--- src/rtl/tsc_isa_pkg.sv ---
// TSC ISA encodings shared by the multi-cycle control FSM and the ALU control unit:
// opcodes, R-type functs, FSM states, control-field codes and an instruction classifier.
package tsc_isa_pkg;

  localparam logic [3:0] OP_BNE   = 4'd0;
  localparam logic [3:0] OP_BEQ   = 4'd1;
  localparam logic [3:0] OP_BGZ   = 4'd2;
  localparam logic [3:0] OP_BLZ   = 4'd3;
  localparam logic [3:0] OP_ADI   = 4'd4;
  localparam logic [3:0] OP_ORI   = 4'd5;
  localparam logic [3:0] OP_LHI   = 4'd6;
  localparam logic [3:0] OP_LWD   = 4'd7;
  localparam logic [3:0] OP_SWD   = 4'd8;
  localparam logic [3:0] OP_JMP   = 4'd9;
  localparam logic [3:0] OP_JAL   = 4'd10;
  localparam logic [3:0] OP_RTYPE = 4'd15;

  localparam logic [5:0] FN_ALU_MAX = 6'd7;
  localparam logic [5:0] FN_JPR     = 6'd25;
  localparam logic [5:0] FN_JRL     = 6'd26;
  localparam logic [5:0] FN_WWD     = 6'd28;
  localparam logic [5:0] FN_HLT     = 6'd29;

  typedef enum logic [2:0] {
    ST_FETCH  = 3'd0,
    ST_DECODE = 3'd1,
    ST_EXEC   = 3'd2,
    ST_MEM    = 3'd3,
    ST_WB     = 3'd4,
    ST_HALT   = 3'd5
  } state_e;

  typedef enum logic [1:0] {
    DST_RT = 2'b00,
    DST_RD = 2'b01,
    DST_R2 = 2'b10
  } reg_dst_e;

  typedef enum logic [1:0] {
    WB_ALU = 2'b00,
    WB_MDR = 2'b01,
    WB_PC1 = 2'b10
  } wb_src_e;

  typedef enum logic [1:0] {
    PC_PLUS1  = 2'b00,
    PC_BRANCH = 2'b01,
    PC_JUMP   = 2'b10,
    PC_RS     = 2'b11
  } pc_src_e;

  typedef enum logic [3:0] {
    CL_NOP, CL_ALU, CL_IMM, CL_LWD, CL_SWD, CL_BR,
    CL_JMP, CL_JAL, CL_JPR, CL_JRL, CL_WWD, CL_HLT
  } iclass_e;

  function automatic iclass_e decode_class(input logic [3:0] op, input logic [5:0] fn);
    iclass_e cls;
    cls = CL_NOP;
    case (op)
      OP_BNE, OP_BEQ, OP_BGZ, OP_BLZ: cls = CL_BR;
      OP_ADI, OP_ORI, OP_LHI:         cls = CL_IMM;
      OP_LWD:                         cls = CL_LWD;
      OP_SWD:                         cls = CL_SWD;
      OP_JMP:                         cls = CL_JMP;
      OP_JAL:                         cls = CL_JAL;
      OP_RTYPE: begin
        if (fn <= FN_ALU_MAX) begin
          cls = CL_ALU;
        end else begin
          case (fn)
            FN_JPR:  cls = CL_JPR;
            FN_JRL:  cls = CL_JRL;
            FN_WWD:  cls = CL_WWD;
            FN_HLT:  cls = CL_HLT;
            default: cls = CL_NOP;
          endcase
        end
      end
      default: cls = CL_NOP;
    endcase
    return cls;
  endfunction

endpackage

--- src/rtl/inst_retire_counter.sv ---
// Retired-instruction counter: increments by one when enabled, wraps at 2**CNT_W.
module inst_retire_counter #(
  parameter int CNT_W = 16
) (
  input  logic             clk,
  input  logic             reset,
  input  logic             inc_en,
  output logic [CNT_W-1:0] count
);

  logic [CNT_W-1:0] count_q, count_d;

  always_comb begin
    count_d = count_q;
    if (inc_en) begin
      count_d = count_q + CNT_W'(1);
    end
  end

  always_ff @(posedge clk or posedge reset) begin
    if (reset) begin
      count_q <= '0;
    end else begin
      count_q <= count_d;
    end
  end

  assign count = count_q;

endmodule

--- src/rtl/mc_control_fsm.sv ---
// Multi-cycle control FSM for the TSC CPU: sequences FETCH/DECODE/EXEC/MEM/WB, latches HALT.
// Strobes decode from state, opcode/funct and mem_ready; halted and num_inst are registered.
module mc_control_fsm
  import tsc_isa_pkg::*;
#(
  parameter int CNT_W = 16
) (
  input  logic             clk,
  input  logic             reset,
  input  logic [3:0]       opcode,
  input  logic [5:0]       funct,
  input  logic             bcond,
  input  logic             mem_ready,
  output logic             alu_op,
  output logic             mem_read,
  output logic             mem_write,
  output logic             i_or_d,
  output logic             ir_write,
  output logic             reg_write,
  output logic [1:0]       reg_dst,
  output logic [1:0]       wb_src,
  output logic             pc_write,
  output logic             pc_write_cond,
  output logic [1:0]       pc_source,
  output logic             is_wwd,
  output logic             halted,
  output logic [CNT_W-1:0] num_inst
);

  state_e  state_q, state_d;
  logic    halted_q, halted_d;
  logic    retire_en;
  iclass_e cls;
  logic    unused_bcond;

  assign cls = decode_class(opcode, funct);
  // bcond qualifies pc_write_cond inside the datapath; the sequencing never depends on it.
  assign unused_bcond = bcond;

  always_ff @(posedge clk or posedge reset) begin
    if (reset) begin
      state_q  <= ST_FETCH;
      halted_q <= 1'b0;
    end else begin
      state_q  <= state_d;
      halted_q <= halted_d;
    end
  end

  always_comb begin
    state_d       = state_q;
    halted_d      = halted_q;
    alu_op        = 1'b0;
    mem_read      = 1'b0;
    mem_write     = 1'b0;
    i_or_d        = 1'b0;
    ir_write      = 1'b0;
    reg_write     = 1'b0;
    reg_dst       = DST_RT;
    wb_src        = WB_ALU;
    pc_write      = 1'b0;
    pc_write_cond = 1'b0;
    pc_source     = PC_PLUS1;
    is_wwd        = 1'b0;

    case (state_q)
      ST_FETCH: begin
        mem_read = 1'b1;
        if (mem_ready) begin
          ir_write = 1'b1;
          pc_write = 1'b1;
          state_d  = ST_DECODE;
        end
      end
      ST_DECODE: begin
        case (cls)
          CL_HLT: begin
            state_d  = ST_HALT;
            halted_d = 1'b1;
          end
          CL_JMP: begin
            pc_write  = 1'b1;
            pc_source = PC_JUMP;
            state_d   = ST_FETCH;
          end
          CL_JAL: begin
            pc_write  = 1'b1;
            pc_source = PC_JUMP;
            reg_write = 1'b1;
            reg_dst   = DST_R2;
            wb_src    = WB_PC1;
            state_d   = ST_FETCH;
          end
          CL_NOP:  state_d = ST_FETCH;
          default: state_d = ST_EXEC;
        endcase
      end
      ST_EXEC: begin
        state_d = ST_FETCH;
        case (cls)
          CL_ALU, CL_IMM: begin
            alu_op  = 1'b1;
            state_d = ST_WB;
          end
          CL_LWD, CL_SWD: begin
            alu_op  = 1'b1;
            state_d = ST_MEM;
          end
          CL_BR: begin
            pc_write_cond = 1'b1;
            pc_source     = PC_BRANCH;
          end
          CL_JPR: begin
            pc_write  = 1'b1;
            pc_source = PC_RS;
          end
          CL_JRL: begin
            pc_write  = 1'b1;
            pc_source = PC_RS;
            reg_write = 1'b1;
            reg_dst   = DST_R2;
            wb_src    = WB_PC1;
          end
          CL_WWD:  is_wwd = 1'b1;
          default: state_d = ST_FETCH;
        endcase
      end
      ST_MEM: begin
        i_or_d = 1'b1;
        if (cls == CL_LWD) begin
          mem_read = 1'b1;
          if (mem_ready) state_d = ST_WB;
        end else begin
          mem_write = 1'b1;
          if (mem_ready) state_d = ST_FETCH;
        end
      end
      ST_WB: begin
        reg_write = 1'b1;
        reg_dst   = (cls == CL_ALU) ? DST_RD : DST_RT;
        wb_src    = (cls == CL_LWD) ? WB_MDR : WB_ALU;
        state_d   = ST_FETCH;
      end
      ST_HALT: state_d = ST_HALT;
      default: state_d = ST_FETCH;
    endcase

    // State already sits in FETCH during reset; keep every strobe quiet until release.
    if (reset) begin
      alu_op        = 1'b0;
      mem_read      = 1'b0;
      mem_write     = 1'b0;
      i_or_d        = 1'b0;
      ir_write      = 1'b0;
      reg_write     = 1'b0;
      reg_dst       = DST_RT;
      wb_src        = WB_ALU;
      pc_write      = 1'b0;
      pc_write_cond = 1'b0;
      pc_source     = PC_PLUS1;
      is_wwd        = 1'b0;
    end
  end

  assign retire_en = ((state_d == ST_FETCH) && (state_q != ST_FETCH)) ||
                     ((state_d == ST_HALT)  && (state_q != ST_HALT));
  assign halted    = halted_q;

  inst_retire_counter #(
    .CNT_W (CNT_W)
  ) u_retire (
    .clk    (clk),
    .reset  (reset),
    .inc_en (retire_en),
    .count  (num_inst)
  );

endmodule

--- config.mk ---
export PLATFORM = asap7
export DESIGN_NAME = mc_control_fsm
export DESIGN_NICKNAME = d
export VERILOG_FILES = /design/src/rtl/tsc_isa_pkg.sv /design/src/rtl/inst_retire_counter.sv /design/src/rtl/mc_control_fsm.sv
export SDC_FILE = /design/constraint.sdc
export NUM_CORES = 1
export LEC_CHECK = 0
export ABC_CLOCK_PERIOD_IN_PS = 302
export BUFFER_PORTS_ARGS = -buffer_cell BUFx4_ASAP7_75t_R
export CELL_PAD_IN_SITES_DETAIL_PLACEMENT = 0
export CELL_PAD_IN_SITES_GLOBAL_PLACEMENT = 2
export CORE_MARGIN = 1
export CORE_UTILIZATION = 31
export CORNER = BC
export DETAILED_ROUTE_END_ITERATION = 6
export GPL_ROUTABILITY_DRIVEN = 0
export PLACE_DENSITY_LB_ADDON = 0.1
export SYNTH_ARGS = -nofsm -noshare
export SYNTH_HDL_FRONTEND = slang
export SYNTH_HIERARCHICAL = 1
export SYNTH_MINIMUM_KEEP_SIZE = 0
export SYNTH_SLANG_ARGS = --single-unit
--- constraint.sdc ---
# times in ps, capacitances in fF
create_clock -name clk -period 302 [get_ports clk]
set_clock_uncertainty 10 [all_clocks]
set_input_delay 15.1 -clock clk [delete_from_list [all_inputs] [get_ports clk]]
set_output_delay 15.1 -clock clk [all_outputs]
set_load 5 [all_outputs]
Yosys cells after proc, flatten, opt, wreduce, memory -nomap -nowiden:

Index checks and enable logic that the tools add are counted.

* reductions and logical operators: 17
* equality and inequality tests: 33
* add/sub/neg operators: 1
* multiplexer cells: 50
* order comparisons: 1

Operator list (count)
* equality test 4 x 3 -> 1 bit (second input constant): 8
* equality test 4 bit (second input constant): 8
* one-hot mux 4 bit (7 select lines): 1
* two-way mux 1 bit: 27
* equality test 6 x 5 -> 1 bit (second input constant): 4
* adder 16 x 1 -> 16 bit (second input constant): 1
* equality test 4 x 2 -> 1 bit (second input constant): 4
* one-hot mux 4 bit (4 select lines): 1
* one-hot mux 3 bit (5 select lines): 1
* two-way mux 2 bit: 6
* two-way mux 3 bit: 4
* one-hot mux 2 bit (3 select lines): 2
* one-hot mux 3 bit (2 select lines): 2
* equality test 3 bit (second input constant): 3
* equality test 4 x 1 -> 1 bit (second input constant): 2
* logical NOT 4 bit: 2
* one-hot mux 2 bit (2 select lines): 2
* OR reduction 2 bit: 4
* OR reduction 4 bit: 2
* equality test 3 x 2 -> 1 bit (second input constant): 2
* less-or-equal comparator 6 x 3 -> 1 bit (second input constant): 1
* logical NOT 3 bit: 2
* one-hot mux 1 bit (3 select lines): 2
* OR reduction 3 bit: 2
* 8 further kinds: 9

* input bits: 14
* output and inout bits: 32
* register bits after elaboration: 20

Logic depth before layout (Yosys ltp):

Gate-level depths: netlist of run 1.

* depth in word-level cells: 11
* mapped depth: 12
* gate-level depth less buffers: 10

Hierarchy:

The synthesis of run 1 kept the hierarchy.

By module, submodules not included
* mc_control_fsm: area an instance 13.472 sq um, seq. area each 1.516 sq um, instances 1, cells each 124
* inst_retire_counter: area an instance 11.416 sq um, seq. area each 6.065 sq um, instances 1, cells each 70

Least setup slack after synthesis of run 1:

OpenSTA, ideal clock, no wires.

* path type: input port to flip-flop
* start point: in opcode[1]
* end point: reg u_retire.count_q[15], in the netlist u_retire/count[15]
* cell stages on the path: 12
* path slack: -11.1 ps
* arrival time: 287.6 ps
* required time: 276.4 ps
* cells stage by stage: BUFx4f > AND4x2 > AND5x2 > OR3x2 > AND4x2 > OA31x2 > OA211x2 > INVx1 > OR4x1 > BUFx6f > OR5x1 > XNOR2x1

* longest elaborated chain between the ends: 10

Ends and longest elaborated chain
* start: declaration: RTL line mc_control_fsm.sv:10 `input logic [3:0] opcode,`
* equality test 4 x 1 -> 1 bit, or another cell as far along: RTL line tsc_isa_pkg.sv:60 `case (op)`
* OR reduction 4 bit / OR reduction 3 bit (equally long branches): RTL line tsc_isa_pkg.sv:60
* one-hot mux 4 bit (7 select lines) *: RTL line tsc_isa_pkg.sv:60
* equality test 4 x 3 -> 1 bit, or another cell as far along: RTL line mc_control_fsm.sv:76 `case (cls)`
* OR reduction 3 bit (no source line) / OR reduction 2 bit (equally long branches)
* one-hot mux 3 bit (2 select lines), on equally long branches: RTL line mc_control_fsm.sv:76, mc_control_fsm.sv:100
* one-hot mux 3 bit (5 select lines) *: RTL line mc_control_fsm.sv:66 `case (state_q)`
* equality test 3 bit / logical NOT 3 bit (equally long branches): RTL line mc_control_fsm.sv:166, mc_control_fsm.sv:165
* logical AND 1 bit, on equally long branches: RTL line mc_control_fsm.sv:166, mc_control_fsm.sv:165
* logical OR 1 bit *: RTL line mc_control_fsm.sv:165 `assign retire_en = ((state_d == ST_FETCH) && (state_q != ST_FETCH)) ||`
* net retire_en: RTL line mc_control_fsm.sv:32 `logic retire_en;`
* end signal: assignment: RTL line inst_retire_counter.sv:24 `count_q <= count_d;`
* end: declaration: RTL line inst_retire_counter.sv:11 `logic [CNT_W-1:0] count_q, count_d;`

Mark *: on every way through the listed nets, which the timed path passes. The rest lies on a longest branch.
A chain may end at the register's enable or synchronous reset.

Final worst setup path of run 1:

* start point: reg state_q[2]
* end point: reg u_retire.count_q[15], in the netlist u_retire/count[15]

* longest elaborated chain between the ends: 6

Ends and longest elaborated chain
* start: declaration: RTL line mc_control_fsm.sv:30 `state_e state_q, state_d;`
* start signal: assignment: RTL line mc_control_fsm.sv:45 `state_q <= state_d;`
* two-way mux 3 bit, on equally long branches: RTL line mc_control_fsm.sv:135, mc_control_fsm.sv:132
* two-way mux 3 bit: RTL line mc_control_fsm.sv:130 `if (cls == CL_LWD) begin`
* one-hot mux 3 bit (5 select lines): RTL line mc_control_fsm.sv:66
* equality test 3 bit / logical NOT 3 bit (equally long branches): RTL line mc_control_fsm.sv:166, mc_control_fsm.sv:165
* logical AND 1 bit, on equally long branches: RTL line mc_control_fsm.sv:166, mc_control_fsm.sv:165
* logical OR 1 bit *: RTL line mc_control_fsm.sv:165
* net retire_en: RTL line mc_control_fsm.sv:32

Marked as above.

==> out/summary.txt, run 1 <==
max-capacitance violation count -> 0
Syn Inst Count -> 194
Pins Over Slew Limit -> 0
Synth Area per Inst -> 0.128 um^2
#FFs+latches synth -> 20
post-layout util -> 45.8%
Rel. slew slack -> 69.3%
Final period util -> 97.3%
global-route wire length before repair -> 815 um
fillcell total -> 444
worst-path maximum fanout -> 8
Remaining Overflow, GRT -> 0
Initial DRC Count -> 35
GRT Util Overall -> 5.11%
most used cell, CP -> AO211x2
wire length per cell -> 1.39 um
Worst EP required -> 314 ps
final setup fails -> 0
CP max-delay cell -> DFFASRHQNx1
Hold Slack -> 6.02 ps
Post-Place Cell Area -> 34.3 um^2
synthesized cell area -> 24.9 um^2
clock-pin slew on the worst setup and hold paths -> 25 ps
Cell Rows -> 32
largest net degree at the start of global routing -> 17
Vias -> 1997
CP Class -> register to register
Vert. Die Dim -> 11.0 um
DR pass1 iterations -> 3
I/O Buffers -> 44
status -> complete, no violations
Area Overhead vs Synth -> 41.5%
vias in the first global route -> 1839
initial core utilization -> 32.3%
crit-path cells -> NAND2x1, AO211x2, OR2x2, AO211x2, AND4x1, OA211x2, INVx2, OR4x2, OR5x1, XNOR2x1
Num CTS Buffers -> 3
fin area -> 35.2 um^2
Clock H-tree levels -> 1
Final nets -> 307
Crit. End Element -> register
Crit path max-delay family -> simple AND/OR/NAND/NOR gates
crit path DAT -> 305 ps
DR DRC count -> 0
crit start category -> register
dpl hpwl -> 423 um
most common cell after layout, fill and taps aside -> BUFx4
pre-CTS WS -> -4.31 ps
CP bufs+invs -> 1
Tmin final -> 294 ps
CTS Sinks -> 20
Routed Antenna Nets -> 0
antenna fix cells -> 0
power per cell area -> 16700 nW/um^2
CTS tree -> built
root buffer selected by CTS -> BUFx2
routed vias/inst -> 5.61
f_max -> 3400 MHz
Worst Hold Class -> primary input to asynchronous set/reset pin
Core Box Area -> 77.0 um^2
peak supply drop -> 3660 uV
commonest cells after routing, fill and taps aside -> BUFx4 (44), BUFx3 (40), INVx1 (32)
Die X -> 11.0 um
worst slew pin tran -> 98.1 ps
Leakage -> 22.3 nW
Ys Warns -> 33
post-route setup slack -> 8.30 ps
register area share after synthesis -> 30.5%
die area -> 120 um^2
synth unique cells -> 39
RSZ-0062 raised after global routing -> no
Worst path max stage delay -> 59 ps
clock tree buffer depth -> 2
Routed WL -> 494 um
io pins -> 46
share of cells above drive strength 1 -> 47.3%
Pwr Total -> 0.000588 W
Final Hold Viols -> 0
worst skew pair latency -> 34 ps
## kinds of logic after synthesis
kind of cell           synth area share (%)
buffers and inverters                  10.7
other                                 0.351
AO/OA/AOI/OAI                          16.1
AND/OR/NAND/NOR                        32.5
flip-flops                             30.5
XOR/XNOR                               9.96
## routing by layer
metal	routed length [um]	track usage, %
M2	222	12.2
M3	224	9.56
M4	31	1.66
M5	16	1.48
M6	0	0
M7	0	0
## sequential cells by signal (all words and copies together), names as in the netlist
name / count
state_q: 3
halted: 1
u_retire/count: 16
## power breakdown
part,switching (W),total (W),leakage (nW),internal [W]
Combinational,0.000179,0.000378,19.8,0.000200
Sequential,0.0000304,0.000151,2.21,0.000121
Clock,0.0000307,0.0000591,0.283,0.0000284
## metrics by stage
step | TNS [ps] | cells
global route | 0 | 356
global placement | -11.5 | 346
CTS | 0 | 355
detailed placement | -18.4 | 346
floorplan | -0.793 | 212
finish | 0 | 356
## tightest hold or removal path, cell delays in order
cell,delay [ps]
BUFx2,10
BUFx4,21
BUFx2,15
INVx1,15
## cell usage after synthesis (all sizes together)
library cell   n  share of area, %
INV           35               6.2
DFFASRHQN     20                30
OR3           18               6.9
XNOR2         14               9.3
NOR2          13               4.6
BUF           12               4.6
OR4            9               3.8
AND3           8               2.8
NAND2          8               2.8
AND2           7               2.5
AO21           7               2.5
AND4           5               2.2
OR2            5               1.8
AND5           3               2.1
OA211          3               1.4
OAI21          3               1.4
AO211          2               1.9
AO221          2               1.2
AOI211         2               1.4
AOI21          2              0.94
NAND3          2               1.3
NOR3           2               1.3
OA21           2              0.82
OA31           2               1.8
TIEHI          2              0.35
AO31           1              0.94
AO32           1              0.47
AOI221         1              0.82
OAI22          1              0.59
OR5            1              0.47
XOR2           1              0.64
## cell type report
type	instances	area, um^2	area share, %
Multi-Input combinational cell	125	14.6	41.4
Timing Repair Buffer	88	8.35	23.7
Sequential cell	20	7.58	21.5
Tap cell	64	1.87	5.30
Inverter	35	1.57	4.47
Tie cell	20	0.875	2.48
Clock buffer	4	0.394	1.12
## timing repair
action,CTS,global route
gates resized for setup,1,1
setup buffers,2,1
pin swaps,0,3
hold buffers,3,0
endpoints found under the hold margin,5,0
setup endpoints to repair,7,7
## final timing paths
path,startpoint,end,depth (start not counted),slack (ps)
min in group clk,mem_ready,state_q[1],5,12
worst max register to register,state_q[2],u_retire/count[15],10,8
worst min-delay path,reset,halted,4,6
worst max-delay path,state_q[2],u_retire/count[15],10,8
worst min register to register,u_retire/count[15],u_retire/count[15],2,32
max in group asynchronous,reset,u_retire/count[2],3,249
No activity file was read; power rests on OpenSTA's default activity.
==> run 2: changes to the inputs <==
Settings changed: ABC_AREA set to 1.
==> run 2 against run 1 <==
Setup slack gained 5.1 ps. Sequential power grew 16%. Register-to-register slack gained 5 ps. Via count grew 2.6%. Highest routed layer unchanged.
==> out/summary.txt, run 2 <==
io pins -> 46
antenna fix cells -> 0
I/O Buffers -> 44
Worst Hold Class -> primary input to register
most used cell, CP -> NAND3x1
Num CTS Buffers -> 3
post-layout util -> 41.4%
CP bufs+invs -> 1
# placed instances -> 367
crit-path cells -> AND3x1, OAI21x1, NAND2x1, INVx1, OAI21x1, NOR2x1, NAND3x1, AOI21x1, NAND3x1, NOR2x1, NAND3x1, XOR2x2
synthesized cell area -> 27.8 um^2
Final Hold Viols -> 0
largest net degree at the start of global routing -> 17
Remaining Overflow, GRT -> 0
commonest cells after routing, fill and taps aside -> BUFx4 (44), INVx1 (41), NOR2x1 (37)
Pins Over Slew Limit -> 0
die area -> 131 um^2
most common cell in the netlist -> INVx1
share of cells above drive strength 1 -> 33.0%
Vias -> 2049
RSZ-0062 raised after global routing -> no
postcts setup bufs -> 0
Worst EP required -> 318 ps
f_max -> 3470 MHz
Synth Area per Inst -> 0.119 um^2
clock-pin slew on the worst setup and hold paths -> 27 ps
Ys Warns -> 33
final setup fails -> 0
M3 WL -> 246 um
Final period util -> 95.5%
Syn Inst Count -> 233
ys async rst share -> 100%
top post-synthesis cells by count -> INVx1 (42), NOR2x1 (37), NAND2x1 (29)
Tmin final -> 289 ps
Cell Rows -> 34
Crit. End Element -> register
register area share after synthesis -> 27.3%
Final nets -> 321
CTS tree -> built
synth top area cells -> DFFASRHQNx1 (27%), NOR2x1 (12%), NAND2x1 (9.1%), AOI21x1 (6.7%), INVx1 (6.6%)
DR DRC count -> 0
Rel. slew slack -> 67.9%
crit path DAT -> 304 ps
CP Depth -> 12
r2r worst-path depth -> 12
peak supply drop -> 3580 uV
global-route wire length before repair -> 927 um
Routed Antenna Nets -> 0
GRT Util Overall -> 5.38%
initial core utilization -> 32.2%
area share of the largest cell type after synthesis -> 27.3%
Leakage -> 20.5 nW
Pwr Total -> 0.000659 W
worst skew pair latency -> 37 ps
wire length per cell -> 1.51 um
power per cell area -> 18400 nW/um^2
max-capacitance violation count -> 0
synth unique cells -> 30
Routed WL -> 566 um
top_reg_cell synth -> DFFASRHQNx1
worst-path maximum fanout -> 6
DR WL M4 -> 30 um
#FFs+latches synth -> 20
Area Overhead vs Synth -> 28.7%
vias in the first global route -> 1957
DRT M2 WL -> 269 um
Initial DRC Count -> 26
status -> complete, no violations
Crit path max-delay family -> simple AND/OR/NAND/NOR gates
Clock H-tree levels -> 1
root buffer selected by CTS -> BUFx2
Non-Filler Instances -> 374
hold depth -> 4
dpl hpwl -> 476 um
Core Box Area -> 86.3 um^2
most common cell after layout, fill and taps aside -> BUFx4
max reg flops -> 16
biggest area consumer among synthesized cells -> DFFASRHQNx1
crit start category -> register
fillcell total -> 524
DR pass1 iterations -> 2
clock tree buffer depth -> 2
Die X -> 11.5 um
CP Class -> register to register
CP max-delay cell -> DFFASRHQNx1
Vert. Die Dim -> 11.5 um
routed vias/inst -> 5.48
Worst path max stage delay -> 60 ps
CTS Sinks -> 20
worst slew pin tran -> 103 ps
## run 2: path summary, 6_finish.rpt
path / from / end / slack, ps
max: state_q[2] / u_retire/count[15] / 13
min: mem_ready / state_q[0] / 5
max reg2reg: state_q[2] / u_retire/count[15] / 13
min reg2reg: halted / halted / 36
max in group asynchronous: reset / u_retire/count[15] / 253
min in group asynchronous: reset / u_retire/count[2] / 6
## run 2: cell families after synthesis
family	share of synthesized area, %
buffers and inverters	9.66
DFF	27.3
AOI/OAI and AO/OA	15.5
and+or+nand+nor	41.4
xor gates and xnor gates	5.83
other	0.315
## run 2: stage by stage
stage,hold slack (ps),instance area [um^2],worst slack [ps],setup TNS (ps)
2_1_floorplan,2.37,28.5,10.8,0
3_3_place_gp,26.1,35.2,-1.24,-1.24
3_5_place_dp,25.7,35.2,-3.16,-4.27
4_1_cts,4.45,35.7,9.72,0
5_1_grt,5.04,35.7,0.741,0
6_report,5.06,35.7,13.4,0
## run 2: where the power goes
group	switching [W]	internal (W)	total (W)
sequential	0.0000454	0.000129	0.000175
clock	0.0000364	0.0000155	0.0000519
combinational	0.000253	0.000180	0.000433
## run 2: layer usage
| layer | global-route usage (%) | part of all wire (%) |
|---|---|---|
| M3 | 9.38 | 43 |
| M6 | 0 | 0 |
| M4 | 1.74 | 5.3 |
| M7 | 0 | 0 |
| M5 | 1.68 | 3.5 |
| M2 | 13.7 | 48 |
## run 2: worst register-to-register path, stage delays in order (launching register included)
cell,delay [ps]
DFFASRHQNx1,60
AND3x1,28
OAI21x1,15
NAND2x1,15
INVx1,14
OAI21x1,8
NOR2x1,10
NAND3x1,16
AOI21x1,23
NAND3x1,26
NOR2x1,16
NAND3x1,12
XOR2x2,25
## run 2: layout make-up
cell class,instances,area (um^2),share of cell area [%]
Tie cell,20,0.875,2.45
Tap cell,68,1.98,5.55
Inverter,49,2.36,6.61
Clock buffer,3,0.219,0.612
Timing Repair Buffer,53,5.23,14.6
Sequential cell,20,7.58,21.2
Multi-Input combinational cell,160,17.4,48.7
Clock inverter,1,0.0729,0.204
## run 2: repair_timing
item                                    4_1_cts  5_1_grt
hold endpoints to repair                     21        0
endpoints found under the setup margin        0        1
resized for setup                             0        1
hold buffers                                  3        0
==> run 3: changes to the inputs <==
Settings changed: BUFFER_PORTS_ARGS -buffer_cell BUFx4_ASAP7_75t_R to unset, CORE_UTILIZATION 31 to 36, DONT_BUFFER_PORTS set to 1, GPL_TIMING_DRIVEN set to 0.
==> run 3 against run 2 <==
Global-route usage increased by 0.58 points. Critical path depth up 3. Clock power rose by 18%. Total power down 2.2%. Clock-buffer cell count rose by 1. Final cell count is 11% lower. Non-clock buffer count fell by 36. Setup slack lost 3.3 ps. Largest power group unchanged.
==> out/summary.txt, run 3 (synthesis gave the netlist of run 2 again) <==
status -> complete, no violations
Crit. End Element -> register
initial core utilization -> 36.7%
Routed Antenna Nets -> 0
Pins Over Slew Limit -> 0
Crit path max-delay family -> simple AND/OR/NAND/NOR gates
Reg2Reg Launch Point -> state_q[1]
global-route wire length before repair -> 877 um
Rel. slew slack -> 67.7%
fillcell total -> 461
hold depth -> 5
Final period util -> 96.6%
crit-path cells -> INVx2, AND3x4, OAI21x1, NAND2x1, INVx2, OAI21x1, NOR2x1, NAND3x1, AOI21x1, BUFx12f, INVx8, NOR2x2, NAND3x1, NOR2x1, XOR2x2
Initial DRC Count -> 14
min-delay src -> opcode[2]
Num CTS Buffers -> 3
crit start category -> register
Routed WL -> 524 um
CP max-delay cell -> DFFASRHQNx1
Vert. Die Dim -> 10.8 um
DR DRC count -> 0
TNS Setup -> 0 ps
r2r setup slk -> 10 ps
peak supply drop -> 5410 uV
Leakage -> 17.1 nW
CP Launch Point -> state_q[1]
io pins -> 46
Area Overhead vs Synth -> 15.8%
Die X -> 10.8 um
clock tree buffer depth -> 2
worst-path maximum fanout -> 9
GRT Util Overall -> 5.97%
Tmin final -> 292 ps
pre-CTS WS -> -12.3 ps
CTS tree -> built
Remaining Overflow, GRT -> 0
Worst Hold Class -> primary input to register
CP Class -> register to register
I/O Buffers -> 0
antenna fix cells -> 0
Worst path max stage delay -> 53 ps
final setup fails -> 0
commonest cells after routing, fill and taps aside -> INVx1 (39), NOR2x1 (37), NAND2x1 (29)
Cell Rows -> 32
Pwr Total -> 0.000644 W
max-capacitance violation count -> 0
share of cells above drive strength 1 -> 25.2%
die area -> 116 um^2
wire length per cell -> 1.57 um
worst r2r dst -> u_retire/count[9]
Clock H-tree levels -> 1
Final nets -> 285
Vias -> 1874
power per cell area -> 20000 nW/um^2
worst slew pin tran -> 103 ps
post-route setup slack -> 10.2 ps
CP bufs+invs -> 4
f_max -> 3430 MHz
largest net degree at the start of global routing -> 17
dpl hpwl -> 438 um
root buffer selected by CTS -> BUFx2
r2r worst-path depth -> 15
crit path DAT -> 305 ps
Final Hold Viols -> 0
Hold Path End -> state_q[2]
max reg flops -> 16
Core Box Area -> 75.6 um^2
vias in the first global route -> 1901
DR pass1 iterations -> 2
most common cell after layout, fill and taps aside -> INVx1
routed vias/inst -> 5.61
clock-pin slew on the worst setup and hold paths -> 28 ps
Worst EP required -> 315 ps
CTS Sinks -> 20
worst skew pair latency -> 35 ps
## run 3: cell count changes in the layout (fill, tap and decap cells not counted), sizes merged
cell and change:
BUF -35, INV -1
## run 3: where the power goes
| group | internal, W | switching [W] |
|---|---|---|
| registers | 0.000129 | 0.0000455 |
| clock network | 0.0000284 | 0.0000330 |
| logic | 0.000159 | 0.000249 |
## run 3: worst max-delay path by stage
| stage | end | slack (ps) | cells after the start |
|---|---|---|---|
| 6_report | u_retire/count[9] | 10 | 15 |
| 5_1_grt | u_retire/count[9] | -1 | 14 |
| 4_1_cts | u_retire/count[9] | 4 | 14 |
| 3_5_place_dp | u_retire/count[9] | -12 | 15 |
| 3_3_place_gp | u_retire/count[9] | -15 | 15 |
| 2_1_floorplan | u_retire/count[9] | 11 | 15 |
## run 3: worst register-to-register path: stages, from the launching register on
cell,delay (ps)
DFFASRHQNx1,53
INVx2,13
AND3x4,24
OAI21x1,12
NAND2x1,17
INVx2,11
OAI21x1,8
NOR2x1,10
NAND3x1,15
AOI21x1,13
BUFx12f,18
INVx8,12
NOR2x2,8
NAND3x1,19
NOR2x1,12
XOR2x2,25
## run 3: cell type report
class | count | area [um^2] | share of cell area [%]
sequential | 20 | 7.58 | 23.6
tap | 64 | 1.87 | 5.80
clock buffer | 4 | 0.394 | 1.22
inverter | 49 | 2.39 | 7.44
timing repair buffer | 15 | 1.18 | 3.67
buffer | 2 | 0.335 | 1.04
multi-input combinational | 160 | 17.5 | 54.5
tie | 20 | 0.875 | 2.72
## run 3: what timing repair did
item	CTS	global route
setup buffers	2	4
resized for setup	2	3
hold endpoints to repair	23	0
hold buffers	9	0
endpoints found under the setup margin	7	6
pin swaps	0	3
## run 3: per-stage QoR
stage	util, %	cells	hold WS [ps]	cell area [um^2]
after detailed placement	40.2	315	5.22	30.4
after floorplan	-	251	2.37	28.5
after global placement	40.2	315	5.72	30.4
after global routing	42.5	334	0.818	32.1
after CTS	42.0	330	0.118	31.8
final	42.5	334	0.296	32.1
## run 3: metal layers
metal	wire length [um]	global-route usage (%)	part of all wire [%]
M2	190	12.0	36
M3	269	13.0	51
M4	39	2.03	7.4
M5	24	1.85	4.6
M6	0	0	0
M7	0	0	0
